Note: the PDK is modified. The flow below ran on ASAP7 with modified .lib files, in which the cells' delays, pin capacitances and power were randomly rescaled. The results are therefore not those of the original ASAP7. The other PDK files (.lef, .gds, wire RC) are unchanged.

## config.mk

```make
export PLATFORM = asap7
export DESIGN_NAME = pipe_add_sub
export DESIGN_NICKNAME = d
export VERILOG_FILES = /design/src/rtl/pipe_add_sub.sv
export SDC_FILE = /design/constraint.sdc
export NUM_CORES = 1
export LEC_CHECK = 0
export ABC_AREA = 1
export BUFFER_PORTS_ARGS = -buffer_cell BUFx4_ASAP7_75t_R
export CAP_MARGIN = 20
export CORE_ASPECT_RATIO = 1.75
export CORE_UTILIZATION = 64
export CORNER = TC
export CTS_CLUSTER_SIZE = 8
export DETAILED_ROUTE_END_ITERATION = 16
export PLACE_DENSITY = 0.87
export SLEW_MARGIN = 20
export SYNTH_ARGS = -nofsm -noshare
export SYNTH_HDL_FRONTEND = slang
export SYNTH_SLANG_ARGS = --single-unit
export TC_NLDM_LIB_FILES = /design/modified/asap7sc7p5t_AO_RVT_TT_nldm_211120.lib /design/modified/asap7sc7p5t_INVBUF_RVT_TT_nldm_220122.lib /design/modified/asap7sc7p5t_OA_RVT_TT_nldm_211120.lib /design/modified/asap7sc7p5t_SIMPLE_RVT_TT_nldm_211120.lib /design/modified/asap7sc7p5t_SEQ_RVT_TT_nldm_220123.lib
```

## constraint.sdc

```tcl
# times in ps, capacitances in fF
create_clock -name clk -period 775 [get_ports clk]
set_input_delay 155 -clock clk [delete_from_list [all_inputs] [get_ports clk]]
set_output_delay 155 -clock clk [all_outputs]
set_load 10 [all_outputs]
```

## src/rtl/pipe_add_sub.sv

```systemverilog
// pipe_add_sub: pipelined two's-complement adder/subtractor.
// The carry chain is cut into CHUNK-bit slices, one slice per stage. Stage k
// adds slice k of A and (B ^ {WIDTH{sub}}) plus the registered carry of stage
// k-1; the operand slices still to be added ride along in shrinking skew
// registers, and the finished low slices of the sum grow stage by stage.
// A single global advance signal stalls every register at once, so the
// handshake is a plain valid/ready with full back-pressure.
// WIDTH must be a positive multiple of CHUNK.
module pipe_add_sub #(
  parameter int WIDTH = 32,
  parameter int CHUNK = 8
) (
  input  logic             clk,
  input  logic             rst,
  input  logic             in_valid,
  output logic             in_ready,
  input  logic [WIDTH-1:0] in_a,
  input  logic [WIDTH-1:0] in_b,
  input  logic             in_sub,
  output logic             out_valid,
  input  logic             out_ready,
  output logic [WIDTH-1:0] out_sum,
  output logic             out_carry,
  output logic             out_ovf,
  output logic             out_zero
);

  localparam int NSTAGE = WIDTH / CHUNK;

  logic             advance;
  logic [WIDTH-1:0] b_eff;

  // The whole pipe moves only when the output slot is empty or being drained
  assign advance  = !out_valid || out_ready;
  assign in_ready = advance;

  // Subtraction is A + ~B + 1; the +1 enters as the stage-0 carry-in
  assign b_eff = in_b ^ {WIDTH{in_sub}};

  for (genvar k = 0; k < NSTAGE; k++) begin : g_stage
    localparam int DONE = (k + 1) * CHUNK;
    localparam int REM  = WIDTH - DONE;

    logic [CHUNK-1:0] a_slice;
    logic [CHUNK-1:0] b_slice;
    logic [CHUNK-1:0] s_slice;
    logic             cin;
    logic             cout;
    logic             valid_in;
    logic [DONE-1:0]  sum_next;
    logic             valid;
    logic             carry;
    logic [DONE-1:0]  sum;

    if (k == 0) begin : g_head
      assign a_slice  = in_a[CHUNK-1:0];
      assign b_slice  = b_eff[CHUNK-1:0];
      assign cin      = in_sub;
      assign valid_in = in_valid;
      assign sum_next = s_slice;
    end else begin : g_body
      assign a_slice  = g_stage[k-1].g_skew.a_rem[CHUNK-1:0];
      assign b_slice  = g_stage[k-1].g_skew.b_rem[CHUNK-1:0];
      assign cin      = g_stage[k-1].carry;
      assign valid_in = g_stage[k-1].valid;
      assign sum_next = {s_slice, g_stage[k-1].sum};
    end

    assign {cout, s_slice} = {1'b0, a_slice} + {1'b0, b_slice}
                           + {{CHUNK{1'b0}}, cin};

    // Capture this slice's sum and carry together with the entry's valid bit
    always_ff @(posedge clk) begin
      if (rst) begin
        valid <= 1'b0;
      end else if (advance) begin
        valid <= valid_in;
        carry <= cout;
        sum   <= sum_next;
      end
    end

    if (REM > 0) begin : g_skew
      logic [REM-1:0] a_rem;
      logic [REM-1:0] b_rem;
      logic [REM-1:0] a_rem_next;
      logic [REM-1:0] b_rem_next;

      if (k == 0) begin : g_src_in
        assign a_rem_next = in_a[WIDTH-1:DONE];
        assign b_rem_next = b_eff[WIDTH-1:DONE];
      end else begin : g_src_prev
        assign a_rem_next = g_stage[k-1].g_skew.a_rem[REM+CHUNK-1:CHUNK];
        assign b_rem_next = g_stage[k-1].g_skew.b_rem[REM+CHUNK-1:CHUNK];
      end

      // Delay the not-yet-added operand slices so they meet their carry
      always_ff @(posedge clk) begin
        if (advance) begin
          a_rem <= a_rem_next;
          b_rem <= b_rem_next;
        end
      end
    end

    if (k == NSTAGE - 1) begin : g_tail
      logic cmsb;
      logic ovf;

      // Carry into the MSB recovered from the MSB's own sum bit
      assign cmsb = s_slice[CHUNK-1] ^ a_slice[CHUNK-1] ^ b_slice[CHUNK-1];

      // Signed overflow: carry into MSB differs from carry out of MSB
      always_ff @(posedge clk) begin
        if (advance) begin
          ovf <= cmsb ^ cout;
        end
      end
    end
  end

  // Output registers: load only real results so they keep the last one
  always_ff @(posedge clk) begin
    if (rst) begin
      out_valid <= 1'b0;
      out_sum   <= '0;
      out_carry <= 1'b0;
      out_ovf   <= 1'b0;
      out_zero  <= 1'b0;
    end else if (advance) begin
      out_valid <= g_stage[NSTAGE-1].valid;
      if (g_stage[NSTAGE-1].valid) begin
        out_sum   <= g_stage[NSTAGE-1].sum;
        out_carry <= g_stage[NSTAGE-1].carry;
        out_ovf   <= g_stage[NSTAGE-1].g_tail.ovf;
        out_zero  <= (g_stage[NSTAGE-1].sum == '0);
      end
    end
  end

endmodule

```

## asap7_excerpts/config.mk

```make
# From asap7/config.mk (excerpt)
# A value set with ?= is a default, which the design's own settings replace.
export DONT_USE_CELLS          = *x1p*_ASAP7* *xp*_ASAP7*
export DONT_USE_CELLS          += SDF* ICG*
export PLACE_DENSITY ?= 0.60
export MIN_ROUTING_LAYER       ?= M2
export MIN_CLK_ROUTING_LAYER   ?= M4
export MAX_ROUTING_LAYER       ?= M7
```

## asap7_excerpts/tech.lef

```lef
# From asap7/lef/asap7_tech_1x_201209.lef (excerpt)
LAYER M2
  TYPE ROUTING ;
  DIRECTION HORIZONTAL ;
  WIDTH 0.018 ;
  PITCH 0.045 0.036 ;
END M2
LAYER M3
  TYPE ROUTING ;
  DIRECTION VERTICAL ;
  PITCH 0.036 ;
  WIDTH 0.018 ;
END M3
LAYER M4
  TYPE ROUTING ;
  DIRECTION HORIZONTAL ;
  PITCH 0.048 ;
  WIDTH 0.024 ;
END M4
LAYER M5
  TYPE ROUTING ;
  DIRECTION VERTICAL ;
  PITCH 0.048 ;
  WIDTH 0.024 ;
END M5
LAYER M6
  TYPE ROUTING ;
  DIRECTION HORIZONTAL ;
  PITCH 0.064 ;
  WIDTH 0.032 ;
END M6
LAYER M7
  TYPE ROUTING ;
  DIRECTION VERTICAL ;
  PITCH 0.064 ;
  WIDTH 0.032 ;
  TYPE ROUTING ;
  DIRECTION VERTICAL ;
END M7
# From asap7/lef/asap7sc7p5t_28_R_1x_220121a.lef (excerpt)
SITE asap7sc7p5t
  CLASS CORE ;
  SIZE 0.054 BY 0.270 ;
END asap7sc7p5t
```

## asap7_excerpts/setRC.tcl

```tcl
# From asap7/setRC.tcl (excerpt)
# kohm/um and fF/um, for estimates until the routed wires are extracted.
set_layer_rc -layer M2 -resistance 4.62311E-02 -capacitance 1.84542E-01
set_layer_rc -layer M3 -resistance 3.63251E-02 -capacitance 1.53955E-01
set_layer_rc -layer M4 -resistance 2.03083E-02 -capacitance 1.89434E-01
set_layer_rc -layer M5 -resistance 1.93005E-02 -capacitance 1.71593E-01
set_layer_rc -layer M6 -resistance 1.18619E-02 -capacitance 1.76146E-01
set_layer_rc -layer M7 -resistance 1.25311E-02 -capacitance 1.47030E-01
set_wire_rc -signal -resistance 3.23151E-02 -capacitance 1.73323E-01
set_wire_rc -clock -resistance 5.13971E-02 -capacitance 1.44549E-01
```

## asap7_excerpts/modified/cells.lib

```liberty
/* Modified .lib (not the original ASAP7 values) */
/* Excerpt of the modified library that the flow read. It holds, for a selection of cell families,
   the type with the most instances after synthesis of run 1. It also covers part of the worst setup
   path after layout of run 1. Delay tables are given for some arcs of that path, cut to the rows
   and columns near its slews and loads. Further tables are examples, with their first few index
   points only. All files have the units and conditions of the first. Everything else is left out.
   */
/* /design/modified/asap7sc7p5t_AO_RVT_TT_nldm_211120.lib (modified) */
library (asap7sc7p5t_AO_RVT_TT_nldm_211120) {
  delay_model : table_lookup;
  capacitive_load_unit (1,ff);
  leakage_power_unit : "1pW";
  time_unit : "1ps";
  voltage_unit : "1V";
  nom_voltage : 0.7;
  lu_table_template (delay_template_7x7_x1) {
    variable_1 : input_net_transition;
    variable_2 : total_output_net_capacitance;
  }
  power_lut_template (power_template_7x7_x1) {
    variable_1 : input_transition_time;
    variable_2 : total_output_net_capacitance;
  }
  cell (AO21x1_ASAP7_75t_R) {
    area : 0.08748;
    leakage_power () {
      value : 184.426;
    }
    pin (Y) {
      direction : output;
      function : "(A1 * A2) + (B)";
      max_capacitance : 46.08;
      timing () {
        related_pin : "A1";
        timing_sense : positive_unate;
        timing_type : combinational;
        cell_rise (delay_template_7x7_x1) {
          index_1 ("5, 10, 20");
          index_2 ("0.72, 1.44");
          values ( \
            "18.0065, 21.5407", \
            "19.203, 22.7355", \
            "21.4007, 24.937" \
          );
        }
      }
      internal_power () {
        related_pin : "B";
        when : "(!A1 * !A2)";
        rise_power (power_template_7x7_x1) {
          index_1 ("5, 10, 20");
          index_2 ("0.72, 1.44, 2.88");
          values ( \
            "0.18193, 0.189227, 0.195201", \
            "0.174442, 0.181327, 0.18752", \
            "0.167105, 0.172907, 0.180724" \
          );
        }
      }
    }
    pin (A1) {
      direction : input;
      capacitance : 0.489302;
    }
    pin (A2) {
      direction : input;
      capacitance : 0.501618;
    }
    pin (B) {
      direction : input;
      capacitance : 0.502249;
    }
  }
}
/* /design/modified/asap7sc7p5t_INVBUF_RVT_TT_nldm_220122.lib (modified) */
library (asap7sc7p5t_INVBUF_RVT_TT_nldm_211120) {
  lu_table_template (delay_template_7x7_x1) {
    variable_1 : input_net_transition;
    variable_2 : total_output_net_capacitance;
  }
  cell (BUFx2_ASAP7_75t_R) {
    area : 0.0729;
    leakage_power () {
      value : 196.453;
    }
    pin (Y) {
      direction : output;
      function : "A";
      max_capacitance : 92.16;
    }
    pin (A) {
      direction : input;
      capacitance : 0.518251;
    }
  }
  cell (BUFx4_ASAP7_75t_R) {
    area : 0.10206;
    pin (Y) {
      direction : output;
      function : "A";
      max_capacitance : 184.32;
      timing () {
        related_pin : "A";
        timing_sense : positive_unate;
        timing_type : combinational;
        cell_rise (delay_template_7x7_x1) {
          index_1 ("80, 160");
          index_2 ("2.88, 5.76, 11.52");
          values ( \
            "56.1727, 61.0935, 69.2634", \
            "72.898, 78.2508, 86.5534" \
          );
        }
      }
    }
    pin (A) {
      direction : input;
      capacitance : 0.522588;
    }
  }
  cell (INVx1_ASAP7_75t_R) {
    area : 0.04374;
    leakage_power () {
      value : 102.318;
    }
    pin (Y) {
      direction : output;
      function : "!A";
      max_capacitance : 46.08;
    }
    pin (A) {
      direction : input;
      capacitance : 0.60133;
    }
  }
  cell (INVx5_ASAP7_75t_R) {
    area : 0.10206;
    pin (Y) {
      direction : output;
      function : "!A";
      max_capacitance : 184.32;
      timing () {
        related_pin : "A";
        timing_sense : negative_unate;
        timing_type : combinational;
        cell_rise (delay_template_7x7_x1) {
          index_1 ("20, 40, 80, 160");
          index_2 ("23.04, 46.08");
          values ( \
            "39.2204, 65.3352", \
            "50.1145, 76.1279", \
            "68.1787, 97.3983", \
            "93.546, 133.671" \
          );
        }
      }
    }
    pin (A) {
      direction : input;
      capacitance : 2.82027;
    }
  }
}
/* /design/modified/asap7sc7p5t_OA_RVT_TT_nldm_211120.lib (modified) */
library (asap7sc7p5t_OA_RVT_TT_nldm_211120) {
  lu_table_template (delay_template_7x7_x1) {
    variable_1 : input_net_transition;
    variable_2 : total_output_net_capacitance;
  }
  cell (OAI21x1_ASAP7_75t_R) {
    area : 0.11664;
    leakage_power () {
      value : 217.132;
    }
    pin (Y) {
      direction : output;
      function : "(!A1 * !A2) + (!B)";
      max_capacitance : 46.08;
      timing () {
        related_pin : "A1";
        timing_sense : negative_unate;
        timing_type : combinational;
        cell_rise (delay_template_7x7_x1) {
          index_1 ("5, 10, 20");
          index_2 ("0.72, 1.44");
          values ( \
            "12.5012, 15.9495", \
            "14.3368, 17.8197", \
            "18.1442, 21.8078" \
          );
        }
      }
    }
    pin (A1) {
      direction : input;
      capacitance : 0.756432;
    }
    pin (A2) {
      direction : input;
      capacitance : 0.647698;
    }
    pin (B) {
      direction : input;
      capacitance : 0.850469;
    }
  }
}
/* /design/modified/asap7sc7p5t_SIMPLE_RVT_TT_nldm_211120.lib (modified) */
library (asap7sc7p5t_SIMPLE_RVT_TT_nldm_211120) {
  lu_table_template (delay_template_7x7_x1) {
    variable_1 : input_net_transition;
    variable_2 : total_output_net_capacitance;
  }
  power_lut_template (power_template_7x7_x1) {
    variable_1 : input_transition_time;
    variable_2 : total_output_net_capacitance;
  }
  cell (AND2x2_ASAP7_75t_R) {
    area : 0.08748;
    leakage_power () {
      value : 175.25;
    }
    pin (Y) {
      direction : output;
      function : "(A * B)";
      max_capacitance : 92.16;
      timing () {
        related_pin : "A";
        timing_sense : positive_unate;
        timing_type : combinational;
        cell_rise (delay_template_7x7_x1) {
          index_1 ("5, 10");
          index_2 ("1.44, 2.88, 5.76");
          values ( \
            "25.3119, 29.9793, 38.0887", \
            "26.8897, 31.5431, 39.6836" \
          );
        }
      }
    }
    pin (A) {
      direction : input;
      capacitance : 0.463993;
    }
    pin (B) {
      direction : input;
      capacitance : 0.505269;
    }
  }
  cell (FAx1_ASAP7_75t_R) {
    area : 0.20412;
    leakage_power () {
      value : 335.259;
    }
    pin (CON) {
      direction : output;
      function : "(!A * !B) + (!A * !CI) + (!B * !CI)";
      max_capacitance : 46.08;
      timing () {
        related_pin : "A";
        timing_sense : negative_unate;
        timing_type : combinational;
        cell_rise (delay_template_7x7_x1) {
          index_1 ("5, 10, 20");
          index_2 ("0.72, 1.44, 2.88");
          values ( \
            "30.3097, 39.2009, 56.8862", \
            "32.8344, 41.8105, 59.4741", \
            "37.352, 46.3169, 64.0508" \
          );
        }
      }
    }
    pin (SN) {
      direction : output;
      function : "(A * B * !CI) + (A * !B * CI) + (!A * B * CI) + (!A * !B * !CI)";
      max_capacitance : 46.08;
    }
    pin (A) {
      direction : input;
      capacitance : 1.53465;
    }
    pin (B) {
      direction : input;
      capacitance : 1.67724;
    }
    pin (CI) {
      direction : input;
      capacitance : 1.25535;
    }
  }
  cell (NAND2x1_ASAP7_75t_R) {
    area : 0.08748;
    leakage_power () {
      value : 110.395;
    }
    pin (Y) {
      direction : output;
      function : "(!A) + (!B)";
      max_capacitance : 46.08;
      timing () {
        related_pin : "A";
        timing_sense : negative_unate;
        timing_type : combinational;
        cell_rise (delay_template_7x7_x1) {
          index_1 ("5, 10, 20");
          index_2 ("0.72, 1.44, 2.88");
          values ( \
            "12.7638, 16.4098, 23.521", \
            "14.8738, 18.6394, 25.7269", \
            "19.3734, 23.068, 30.2434" \
          );
        }
      }
    }
    pin (A) {
      direction : input;
      capacitance : 0.663423;
    }
    pin (B) {
      direction : input;
      capacitance : 0.663522;
    }
  }
  cell (NOR2x1_ASAP7_75t_R) {
    area : 0.08748;
    leakage_power () {
      value : 100.937;
    }
    pin (Y) {
      direction : output;
      function : "(!A * !B)";
      max_capacitance : 46.08;
      internal_power () {
        related_pin : "B";
        rise_power (power_template_7x7_x1) {
          index_1 ("5, 10, 20");
          index_2 ("0.72, 1.44, 2.88");
          values ( \
            "0.380895, 0.38836, 0.393724", \
            "0.368819, 0.380306, 0.383492", \
            "0.360528, 0.366648, 0.373449" \
          );
        }
      }
    }
    pin (A) {
      direction : input;
      capacitance : 0.741006;
    }
    pin (B) {
      direction : input;
      capacitance : 0.752713;
    }
  }
  cell (NOR2x2_ASAP7_75t_R) {
    area : 0.1458;
    pin (Y) {
      direction : output;
      function : "(!A * !B)";
      max_capacitance : 92.16;
      timing () {
        related_pin : "A";
        timing_sense : negative_unate;
        timing_type : combinational;
        cell_fall (delay_template_7x7_x1) {
          index_1 ("40, 80");
          index_2 ("5.76, 11.52, 23.04");
          values ( \
            "27.7139, 37.4136, 56.2794", \
            "37.3584, 50.2912, 70.4311" \
          );
        }
      }
    }
    pin (A) {
      direction : input;
      capacitance : 1.42878;
    }
    pin (B) {
      direction : input;
      capacitance : 1.51761;
    }
  }
  cell (OR3x1_ASAP7_75t_R) {
    area : 0.08748;
    leakage_power () {
      value : 210.415;
    }
    pin (Y) {
      direction : output;
      function : "(A) + (B) + (C)";
      max_capacitance : 46.08;
      timing () {
        related_pin : "A";
        timing_sense : positive_unate;
        timing_type : combinational;
        cell_rise (delay_template_7x7_x1) {
          index_1 ("5, 10, 20");
          index_2 ("0.72, 1.44, 2.88");
          values ( \
            "11.9742, 14.7285, 19.9626", \
            "13.4824, 16.2314, 21.4738", \
            "16.0699, 18.8256, 24.0737" \
          );
        }
      }
    }
    pin (A) {
      direction : input;
      capacitance : 0.479122;
    }
    pin (B) {
      direction : input;
      capacitance : 0.44798;
    }
    pin (C) {
      direction : input;
      capacitance : 0.448212;
    }
  }
  cell (XOR2x2_ASAP7_75t_R) {
    area : 0.16038;
    leakage_power () {
      value : 330.227;
    }
    pin (Y) {
      direction : output;
      function : "(A * !B) + (!A * B)";
      max_capacitance : 92.16;
      timing () {
        related_pin : "A";
        timing_sense : positive_unate;
        timing_type : combinational;
        when : "!B";
        cell_rise (delay_template_7x7_x1) {
          index_1 ("5, 10");
          index_2 ("1.44, 2.88");
          values ( \
            "34.492, 40.3417", \
            "36.2983, 42.1439" \
          );
        }
      }
    }
    pin (A) {
      direction : input;
      capacitance : 0.79192;
    }
    pin (B) {
      direction : input;
      capacitance : 0.835947;
    }
  }
}
/* /design/modified/asap7sc7p5t_SEQ_RVT_TT_nldm_220123.lib (modified) */
library (asap7sc7p5t_SEQ_RVT_TT_nldm_220123) {
  lu_table_template (delay_template_7x7) {
    variable_1 : input_net_transition;
    variable_2 : total_output_net_capacitance;
  }
  power_lut_template (passive_power_template_7x1) {
    variable_1 : input_transition_time;
  }
  cell (DFFHQNx1_ASAP7_75t_R) {
    area : 0.2916;
    leakage_power () {
      value : 450.285;
    }
    pin (QN) {
      direction : output;
      function : "IQN";
      max_capacitance : 46.08;
      timing () {
        related_pin : "CLK";
        timing_sense : non_unate;
        timing_type : rising_edge;
        cell_rise (delay_template_7x7) {
          index_1 ("10, 20, 40");
          index_2 ("1.44, 2.88, 5.76");
          values ( \
            "60.9783, 70.0277, 85.1963", \
            "64.6943, 73.7427, 88.9126", \
            "70.8537, 79.9086, 95.0736" \
          );
        }
      }
    }
    pin (CLK) {
      direction : input;
      capacitance : 0.474736;
      internal_power () {
        when : "(!D * !QN)";
        fall_power (passive_power_template_7x1) {
          index_1 ("5, 10");
          values ( \
            "0.969785, 0.963984" \
          );
        }
      }
    }
    pin (D) {
      direction : input;
      capacitance : 0.558822;
    }
    ff (IQN,IQNN) {
      clocked_on : "CLK";
      next_state : "!D";
    }
  }
}
```

(results with the modified .lib)
# Word level (Yosys, flattened, before mapping)
# Index checks and enable logic that the tools add are counted.
[classes]
n_addsub = 8
n_mul = 0
div = 0
order_cmp = 0
n_eq_ne = 0
n_shift = 0
mux = 0
n_bitwise = 5
reduce_logical = 5
[ops]
columns = ["cell", "n"]
rows = [
  ["$add 8x8->9", 4],
  ["$add 9x1->9", 4],
  ["$logic_not 32->1", 1],
  ["$xor 32x32->32", 1],
  ["$reduce_and 2->1", 2],
  ["$xor 1x1->1", 3],
  ["$logic_not 1->1", 1],
  ["$logic_or 1x1->1", 1],
  ["$not 1->1", 1],
]
[totals]
regBits = 221
latch_bits = 0
mem_bits_rw = 0
romBits = 0
in_bits = 69
memories = 0

# Longest topological paths before layout
# Gate-level depths: netlist of run 1.
[logic_depth]
depth_word = 5
mapped_depth = 13
ltp_nobuf = 12

# Worst setup path before layout of run 1
# Ideal clock, no wire load.
[synth_path]
path_kind = "input to register"
startpoint = "input in_sub"
endpoint = "register g_stage[0].sum[7]"
setup_time_ps = 24.3
t_arrival_ps = 532.5
setup_slack_ps = 218.2
stages = 10
path_buffers = 2
cell_sequence = "BUFx2 BUFx2 XOR2x2 FAx1 INVx1 FAx1 NOR3x1 NOR2x1 OAI21x1 OAI21x1"
[synth_via]
elab_chain_len = 3
[synth_lines]
columns = ["item", "line_no", "text"]
rows = [
  ["from (decl)", "19", "input logic in_sub,"],
  ["$xor 32x32->32", "38", "assign b_eff = in_b ^ {WIDTH{in_sub}};"],
  ["$add 8x8->9", "69", "assign {cout, s_slice} = {1'b0, a_slice} + {1'b0, b_slice}"],
  ["$add 9x1->9 *", "70", "+ {{CHUNK{1'b0}}, cin};"],
  ["to (signal assigned)", "79", "sum <= sum_next;"],
  ["to (decl)", "53", "logic [DONE-1:0] sum;"],
]
# Mark *: on every way between the ends. The rest lies on a longest branch, timed or not.
# A chain may end at the register's enable or synchronous reset.

# Worst setup path after layout of run 1
[layout_path]
startpoint = "register out_valid"
endpoint = "output in_ready"
[layout_via]
elab_chain_len = 2
[layout_lines]
columns = ["item", "line_no", "text"]
rows = [
  ["from (decl)", "20", "output logic out_valid,"],
  ["from (signal assigned)", "131", "out_valid <= g_stage[NSTAGE-1].valid;"],
  ["$logic_not 1->1", "34", "assign advance = !out_valid || out_ready;"],
  ["$logic_or 1x1->1", "34", ""],
  ["to (decl)", "16", "output logic in_ready,"],
]
# No other way between the ends.

# Cells and area after synthesis of run 1, for the excerpt's cell types
[synth_cell_usage]
columns = ["cell", "n", "total_area_um2"]
rows = [
  ["DFFHQNx1", 221, 64.444],
  ["NOR2x1", 202, 17.671],
  ["AO21x1", 142, 12.422],
  ["INVx1", 139, 6.080],
  ["BUFx2", 96, 6.998],
  ["OAI21x1", 68, 7.932],
  ["NAND2x1", 61, 5.336],
  ["OR3x1", 52, 4.549],
  ["XOR2x2", 33, 5.293],
  ["AND2x2", 13, 1.137],
  ["FAx1", 10, 2.041],
  ["NOR2x2", 1, 0.146],
  ["types not in the excerpt (18)", 114, 13.632],
  ["total", 1152, 147.681],
]

# Worst setup path after layout of run 1, arc by arc
# With extracted wires. A load is pins plus wire; the timer also models wire resistance, so a delay can differ from the table's value at that load.
[layout_launch]
path_kind = "register to output"
launch_clock_arrival_ps = 123.7
[layout_arcs]
columns = ["cell", "pins", "edge_in_out", "wire_delay_in_ps", "in_slew_ps", "load_fF", "cell_delay_ps"]
rows = [
  ["DFFHQNx1", "CLK->QN", "rise->rise", 0.0, 17.1, 5.71, 87.2],
  ["NOR2x2", "A->Y", "rise->fall", 0.7, 70.7, 15.52, 53.5],
  ["INVx5", "A->Y", "fall->rise", 1.4, 69.9, 36.31, 73.4],
  ["BUFx4", "A->Y", "rise->rise", 13.7, 126.0, 10.24, 76.9],
]
[layout_capture]
t_arrival_ps = 431.5
required_time_ps = 620.0
setup_slack_ps = 188.5

(results with the modified .lib)
==> metrics.txt, run 1 <==
# TYPE chip_impl_metric gauge
chip_impl_metric{name="wire_length_per_cell",unit="um"} 1.50
chip_impl_info{name="critical_path_class",value="reg2out"} 1
chip_impl_metric{name="final_wl",unit="um"} 2020
chip_impl_metric{name="worst_ep_arrival_time",unit="ps"} 432
chip_impl_metric{name="clock_tree.buffer_depth",unit=""} 3
chip_impl_metric{name="fill_cells",unit=""} 1181
chip_impl_metric{name="cts_sinks",unit=""} 221
chip_impl_metric{name="ys_types",unit=""} 30
chip_impl_metric{name="clkLatencyLatePin",unit="ps"} 125
chip_impl_metric{name="die_x",unit="um"} 13.5
chip_impl_metric{name="grt.total_usage",unit="%"} 8.51
chip_impl_metric{name="area_delta_synth_final",unit="%"} 9.34
chip_impl_metric{name="grt_max_degree",unit=""} 116
chip_impl_metric{name="area.sequential",unit="sq um"} 64.4
chip_impl_metric{name="drtAntennaViolNets",unit=""} 0
chip_impl_metric{name="synth_cells",unit=""} 1152
chip_impl_metric{name="path_clk_slew",unit="ps"} 17
chip_impl_metric{name="slew_headroom",unit="%"} 33.9
chip_impl_metric{name="postCtsResizedCells",unit=""} 0
chip_impl_info{name="setup.worst_path.start_class",value="flop"} 1
chip_impl_metric{name="floorplan.io_pins",unit=""} 106
chip_impl_metric{name="detail_route.drc_violations",unit=""} 0
chip_impl_metric{name="htreeDepth",unit=""} 1
chip_impl_metric{name="maxCapViolations",unit=""} 0
chip_impl_metric{name="worst_pin_slew",unit="ps"} 212
chip_impl_metric{name="worstPathRequired",unit="ps"} 620
chip_impl_info{name="run_status",value="finished clean"} 1
chip_impl_metric{name="antenna_diode_count",unit=""} 0
chip_impl_metric{name="globalRoute.totalOverflow",unit=""} 0
chip_impl_metric{name="mappedNetlistArea",unit="sq um"} 148
chip_impl_metric{name="detail_route.vias_per_cell",unit=""} 6.25
chip_impl_info{name="clockRootBuffer",value="BUFx4"} 1
chip_impl_metric{name="synth.net_count",unit=""} 1231
chip_impl_metric{name="via_count_of_the_first_global_routing_pass",unit=""} 8168
chip_impl_metric{name="total_power",unit="mW"} 1.17
chip_impl_metric{name="nets",unit=""} 1275
chip_impl_metric{name="floorplan_core_area",unit="sq um"} 229
chip_impl_metric{name="finalSetupTns",unit="ps"} 0
chip_impl_metric{name="m2Wirelength",unit="um"} 757
chip_impl_metric{name="detailedPlacementHpwl",unit="um"} 1500
chip_impl_metric{name="powerDensity",unit="nW/um^2"} 7270
chip_impl_metric{name="synth.ff_latch_count",unit=""} 221
chip_impl_metric{name="die-height",unit="um"} 22.1
chip_impl_metric{name="period_needed",unit="ps"} 587
chip_impl_metric{name="initial_core_util",unit="%"} 64.6
chip_impl_metric{name="irDropWorstVdd",unit="uV"} 1680
chip_impl_metric{name="final-instance-count-excl-fill",unit=""} 1343
chip_impl_metric{name="yosysSeqAreaShare",unit="%"} 43.6
chip_impl_metric{name="initialDrtViolationCount",unit=""} 212
chip_impl_metric{name="route.m4.wl",unit="um"} 174
chip_impl_metric{name="total_leakage_power",unit="nW"} 221
chip_impl_metric{name="rows",unit=""} 74
chip_impl_metric{name="gp_congestion",unit=""} 0.536
chip_impl_metric{name="floorplan.die_area",unit="sq um"} 298
chip_impl_metric{name="critPathMaxFanout",unit=""} 52
chip_impl_metric{name="fin_crit_sh",unit="%"} 75.7
chip_impl_info{name="timing.hold.worst.class",value="reg2reg"} 1
chip_impl_metric{name="detailroute.wirelength.m3",unit="um"} 1010
chip_impl_metric{name="dpl.cell_count",unit=""} 1311
chip_impl_metric{name="area_occupied_by_multi_input_gates",unit="sq um"} 69.8
chip_impl_metric{name="placement.io_buffers",unit=""} 105
chip_impl_info{name="layout_commonest_cell",value="DFFHQNx1"} 1
chip_impl_metric{name="post_cts_hold_buffers",unit=""} 0
chip_impl_metric{name="fmax",unit="GHz"} 1.70
chip_impl_metric{name="timing.final.max_slew_violations",unit=""} 0
chip_impl_info{name="cts_tree",value="built"} 1
chip_impl_metric{name="yosys_warnings",unit=""} 1
chip_impl_metric{name="finalHoldViolCount",unit=""} 0
chip_impl_metric{name="vias",unit=""} 8396
chip_impl_info{name="grt_setup_unrepaired",value="false"} 1
chip_impl_metric{name="grt_first_pass_wirelength",unit="um"} 3470
chip_impl_metric{name="post_syn_area_per_cell",unit="sq um"} 0.128
chip_impl_metric{name="final-setup-viol-count",unit=""} 0
chip_impl_metric{name="finalClockSkew",unit="ps"} 8.16
chip_impl_metric{name="cts_buffer_count",unit=""} 31
chip_impl_metric{name="layout-drive-gt1-share",unit="%"} 20.8
chip_impl_info{name="layout_common_cells",value="DFFHQNx1 (221), NOR2x1 (202), AO21x1 (142)"} 1
chip_impl_metric{name="drt_first_pass_iters",unit=""} 4
chip_impl_metric{name="postCtsSetupBuffers",unit=""} 0
chip_impl_info{name="end_kind",value="primary output"} 1
-- routing by layer --
metal / track usage, % / part of all wire [%]
M7: 0 / 0
M6: 0 / 0
M5: 2.61 / 3.8
M4: 2.94 / 8.6
M3: 18.1 / 50
M2: 17.8 / 37
-- flip-flops by register name, indices dropped and copies added, names as in the netlist --
signal	cells
out_carry	1
out_valid	1
g_stage.valid	4
g_stage.sum	80
out_sum	32
out_ovf	1
out_zero	1
g_stage.g_tail.ovf	1
g_stage.g_skew.b_rem	48
g_stage.g_skew.a_rem	48
g_stage.carry	4
-- critical path: stages (launching register included) --
cell	delay (ps)
DFFHQNx1	87
NOR2x2	53
INVx5	73
BUFx4	77
-- Yosys cell counts, drive strengths merged --
cell    number  share of area (%)
DFFHQN     221                 44
NOR2       203                 12
AO21       142                8.4
INV        142                4.2
BUF         98                4.9
OAI21       68                5.4
NAND2       62                3.7
OR3         52                3.1
OA211       35                2.8
XOR2        34                3.7
AOI21       26                2.1
AND2        13               0.77
OA21        11               0.76
FA          10                1.4
AND4         8               0.55
NOR3         8               0.87
XNOR2        6               0.65
OR2          4               0.24
OAI22        3               0.30
AOI22        2               0.20
AND3         1              0.059
AOI211       1               0.12
NAND3        1               0.11
OR4          1              0.069
-- cells by family (layout without fill, tap and decap cells) --
group                    count (synthesis)  after routing  synth area share [%]
buffers and inverters                  240            283                  9.13
flip-flops                             221            221                  43.6
AND/OR/NAND/NOR                        353            353                  21.5
AO/OA/AOI/OAI                          288            288                  20.0
XOR/XNOR                                40             40                  4.35
adder cells (fa/ha/maj)                 10             10                  1.38
-- cell type report --
cell class,instances,area share [%]
multi-input cells,691,43.2
flip-flops and latches,221,39.9
repair buffers,109,6.96
inverters,142,3.91
clock buffers,32,3.35
well taps,148,2.67
-- final timing paths --
check                                                  from                    endpoint  slack [ps]  depth (start not counted)
worst min-delay path            g_stage[0].g_skew.a_rem[10]  g_stage[1].g_skew.a_rem[2]          56                          1
worst max register to register             g_stage[2].carry          g_stage[3].sum[30]         342                         11
worst min register to register  g_stage[0].g_skew.a_rem[10]  g_stage[1].g_skew.a_rem[2]          56                          1
worst max-delay path                              out_valid                    in_ready         188                          3
-- report_power, final --
part	switching, mW	internal [mW]	total [mW]
Clock	0.106	0.135	0.241
Combinational	0.0808	0.127	0.208
Sequential	0.0330	0.691	0.724
-- stage by stage --
| step | hold slack (ps) | util [%] | setup WS (ps) | area, sq um |
|---|---|---|---|---|
| 5_1_grt | 51.9 | 70.6 | 170 | 161 |
| 3_5_place_dp | 56.7 | 68.2 | 198 | 156 |
| 4_1_cts | 54.6 | 70.6 | 192 | 161 |
| 3_3_place_gp | 56.0 | 68.2 | 200 | 156 |
| 6_report | 55.7 | 70.6 | 188 | 161 |
| 2_1_floorplan | 54.8 | - | 218 | 148 |
No activity file was read; power rests on OpenSTA's default activity.
==> inputs of run 2 (changes only) <==
--- a/config.mk
+++ b/config.mk
@@ -5,15 +5,15 @@
 export SDC_FILE = /design/constraint.sdc
 export NUM_CORES = 1
 export LEC_CHECK = 0
-export ABC_AREA = 1
+export ABC_AREA = 0
 export BUFFER_PORTS_ARGS = -buffer_cell BUFx4_ASAP7_75t_R
 export CAP_MARGIN = 20
 export CORE_ASPECT_RATIO = 1.75
-export CORE_UTILIZATION = 64
+export CORE_UTILIZATION = 60
 export CORNER = TC
 export CTS_CLUSTER_SIZE = 8
 export DETAILED_ROUTE_END_ITERATION = 16
-export PLACE_DENSITY = 0.87
+export PLACE_DENSITY = 0.82
 export SLEW_MARGIN = 20
 export SYNTH_ARGS = -nofsm -noshare
 export SYNTH_HDL_FRONTEND = slang
==> constraint.sdc (replaced) <==
# times in ps, capacitances in fF
create_clock -name clk -period 590 [get_ports clk]
set_input_delay 118 -clock clk [delete_from_list [all_inputs] [get_ports clk]]
set_output_delay 118 -clock clk [all_outputs]
set_load 10 [all_outputs]
(results with the modified .lib)
==> metrics.txt, run 2 <==
# TYPE chip_impl_metric gauge
chip_impl_metric{name="maxCapViolations",unit=""} 0
chip_impl_metric{name="largest_reg_flops",unit=""} 80
chip_impl_metric{name="finalClockSkew",unit="ps"} 10.7
chip_impl_metric{name="finalHoldViolCount",unit=""} 0
chip_impl_info{name="synth_largest_area_cell",value="DFFHQNx1"} 1
chip_impl_info{name="timing.hold.worst.class",value="in2reg"} 1
chip_impl_metric{name="floorplan.die_area",unit="sq um"} 314
chip_impl_metric{name="drt_first_pass_iters",unit=""} 3
chip_impl_metric{name="critPathMaxFanout",unit=""} 2
chip_impl_metric{name="finalCoreUtilization",unit="%"} 66.6
chip_impl_metric{name="detail_route.drc_violations",unit=""} 0
chip_impl_metric{name="synth_cells",unit=""} 1058
chip_impl_info{name="clockRootBuffer",value="BUFx4"} 1
chip_impl_metric{name="period_needed",unit="ps"} 579
chip_impl_metric{name="floorplan.io_pins",unit=""} 106
chip_impl_info{name="netlist_top_cells_count",value="DFFHQNx1 (221), BUFx2 (121), AOI21x1 (102)"} 1
chip_impl_info{name="layout_commonest_cell",value="DFFHQNx1"} 1
chip_impl_metric{name="irDropWorstVdd",unit="uV"} 2590
chip_impl_metric{name="grt_max_degree",unit=""} 98
chip_impl_metric{name="worst_pin_slew",unit="ps"} 210
chip_impl_metric{name="yosysSeqAreaShare",unit="%"} 43.8
chip_impl_metric{name="synth.ff_latch_count",unit=""} 221
chip_impl_info{name="grt_setup_unrepaired",value="true"} 1
chip_impl_metric{name="post_syn_area_per_cell",unit="sq um"} 0.139
chip_impl_metric{name="worstPathRequired",unit="ps"} 708
chip_impl_metric{name="die-height",unit="um"} 22.7
chip_impl_info{name="layout_common_cells",value="DFFHQNx1 (221), BUFx4 (108), AOI21x1 (102)"} 1
chip_impl_metric{name="worst_ep_arrival_time",unit="ps"} 697
chip_impl_metric{name="proportion_of_synthesized_flip_flops_having_asynchronous_set_or_reset",unit="%"} 0
chip_impl_metric{name="yosysTopAreaCellShare",unit="%"} 43.8
chip_impl_metric{name="placement.io_buffers",unit=""} 105
chip_impl_metric{name="grt.total_usage",unit="%"} 8.24
chip_impl_metric{name="grt_first_pass_wirelength",unit="um"} 3520
chip_impl_metric{name="final-setup-viol-count",unit=""} 0
chip_impl_metric{name="powerDensity",unit="nW/um^2"} 9740
chip_impl_metric{name="antenna_diode_count",unit=""} 0
chip_impl_metric{name="htreeDepth",unit=""} 1
chip_impl_metric{name="final_wl",unit="um"} 2080
chip_impl_metric{name="fin_crit_sh",unit="%"} 98.1
chip_impl_metric{name="synth.net_count",unit=""} 1137
chip_impl_metric{name="clkLatencyLatePin",unit="ps"} 128
chip_impl_metric{name="yosys_warnings",unit=""} 1
chip_impl_metric{name="detailedPlacementHpwl",unit="um"} 1510
chip_impl_metric{name="ys_types",unit=""} 36
chip_impl_info{name="synth_top_flop_cell",value="DFFHQNx1"} 1
chip_impl_info{name="synth_area_leaders",value="DFFHQNx1 (44%), AOI21x1 (8.1%), BUFx2 (6.0%), XOR2x2 (5.0%), NAND2x1 (4.5%)"} 1
chip_impl_metric{name="path_clk_slew",unit="ps"} 17
chip_impl_metric{name="layout-drive-gt1-share",unit="%"} 37.5
chip_impl_metric{name="area_delta_synth_final",unit="%"} 9.37
chip_impl_metric{name="initial_core_util",unit="%"} 60.9
chip_impl_info{name="cts_tree",value="built"} 1
chip_impl_metric{name="mappedNetlistArea",unit="sq um"} 147
chip_impl_info{name="synth_most_common_cell",value="DFFHQNx1"} 1
chip_impl_metric{name="cts_sinks",unit=""} 221
chip_impl_metric{name="wire_length_per_cell",unit="um"} 1.67
chip_impl_metric{name="nets",unit=""} 1170
chip_impl_metric{name="timing.final.max_slew_violations",unit=""} 0
chip_impl_metric{name="gp_congestion",unit=""} 0.534
chip_impl_metric{name="fill_cells",unit=""} 1216
chip_impl_metric{name="floorplan_core_area",unit="sq um"} 242
chip_impl_metric{name="slew_headroom",unit="%"} 34.5
chip_impl_metric{name="globalRoute.totalOverflow",unit=""} 0
chip_impl_metric{name="clock_tree.buffer_depth",unit=""} 3
chip_impl_metric{name="drtAntennaViolNets",unit=""} 0
chip_impl_info{name="regMostFlops",value="g_stage.sum"} 1
chip_impl_info{name="setup.worst_path.start_class",value="flop"} 1
chip_impl_metric{name="initialDrtViolationCount",unit=""} 215
chip_impl_info{name="end_kind",value="flop"} 1
chip_impl_metric{name="dpl.cell_count",unit=""} 1206
chip_impl_metric{name="fmax",unit="GHz"} 1.73
chip_impl_metric{name="cts_buffer_count",unit=""} 31
chip_impl_info{name="critical_path_class",value="reg2reg"} 1
chip_impl_metric{name="die_x",unit="um"} 13.8
chip_impl_info{name="largestRegisters",value="g_stage.sum: 80 flops, g_stage.g_skew.a_rem: 48 flops, g_stage.g_skew.b_rem: 48 flops"} 1
chip_impl_metric{name="detail_route.vias_per_cell",unit=""} 6.58
chip_impl_metric{name="post_cts_hold_buffers",unit=""} 0
chip_impl_metric{name="rows",unit=""} 76
chip_impl_metric{name="final-instance-count-excl-fill",unit=""} 1242
chip_impl_metric{name="via_count_of_the_first_global_routing_pass",unit=""} 7879
chip_impl_info{name="run_status",value="finished clean"} 1
chip_impl_metric{name="total_leakage_power",unit="nW"} 226
chip_impl_metric{name="vias",unit=""} 8172
## run 2: worst paths after layout
kind                                 to                         from  slack (ps)  depth (start not counted)
min reg2reg  g_stage[1].g_skew.b_rem[4]  g_stage[0].g_skew.b_rem[12]          53                          1
max reg2reg       g_stage[3].g_tail.ovf             g_stage[2].carry          11                         12
max               g_stage[3].g_tail.ovf             g_stage[2].carry          11                         12
min                           out_valid                          rst          14                          2
## run 2: timing repair
action,CTS,global route
setup endpoints to repair,0,2
setup buffers,0,2
resized for setup,0,3
## run 2: layout make-up
cell class | count | area [sq um] | area share (%)
flip-flops and latches | 221 | 64.4 | 40.1
repair buffers | 124 | 13.0 | 8.09
multi-input cells | 643 | 70.4 | 43.8
well taps | 152 | 4.43 | 2.75
clock buffers | 32 | 5.41 | 3.36
inverters | 70 | 3.18 | 1.98
## run 2: cell families after synthesis
kind of cell	synth area share (%)
and+or+nand+nor	16.3
AOI/OAI and AO/OA	19.9
DFF	43.8
buffers and inverters	8.33
xor gates and xnor gates	8.10
adders and majority gates	3.53
## run 2: layer usage
layer / track usage (%) / part of all wire (%) / wire length [um] / vias to the layer above
M6: 0 / 0 / 0 / 0
M2: 18.1 / 40 / 826 / 4375
M7: 0 / 0 / 0 / -
M4: 2.33 / 6.6 / 136 / 64
M5: 2.73 / 3.8 / 79 / 0
M3: 17.0 / 50 / 1030 / 260
M1: - / - / - / 3473
## run 2: metrics by stage
| stage | area (sq um) | setup WS (ps) | hold WS, ps | TNS, ps | total power, mW |
|---|---|---|---|---|---|
| 6_report | 161 | 11.3 | 14.2 | 0 | 1.57 |
| 5_1_grt | 161 | -6.43 | 3.29 | -6.43 | 1.60 |
| 4_1_cts | 160 | 8.88 | 9.40 | 0 | 1.57 |
| 3_5_place_dp | 155 | 13.6 | 58.5 | 0 | 1.28 |
| 3_3_place_gp | 155 | 20.8 | 57.8 | 0 | 1.27 |
| 2_1_floorplan | 148 | -15.3 | 56.7 | -18.9 | 1.25 |
## run 2: report_power, final
part	internal [mW]	switching (mW)
registers	0.927	0.0544
logic	0.180	0.0899
clock network	0.178	0.138
## run 2: critical path: stages, from the launching register on
cell      delay, ps
DFFHQNx1         61
INVx2            21
FAx1             43
MAJx2            66
MAJx2            51
INVx2            17
FAx1             38
MAJx2            66
MAJx2            49
MAJx2            48
MAJx2            51
XNOR2x1          36
AO21x1           24
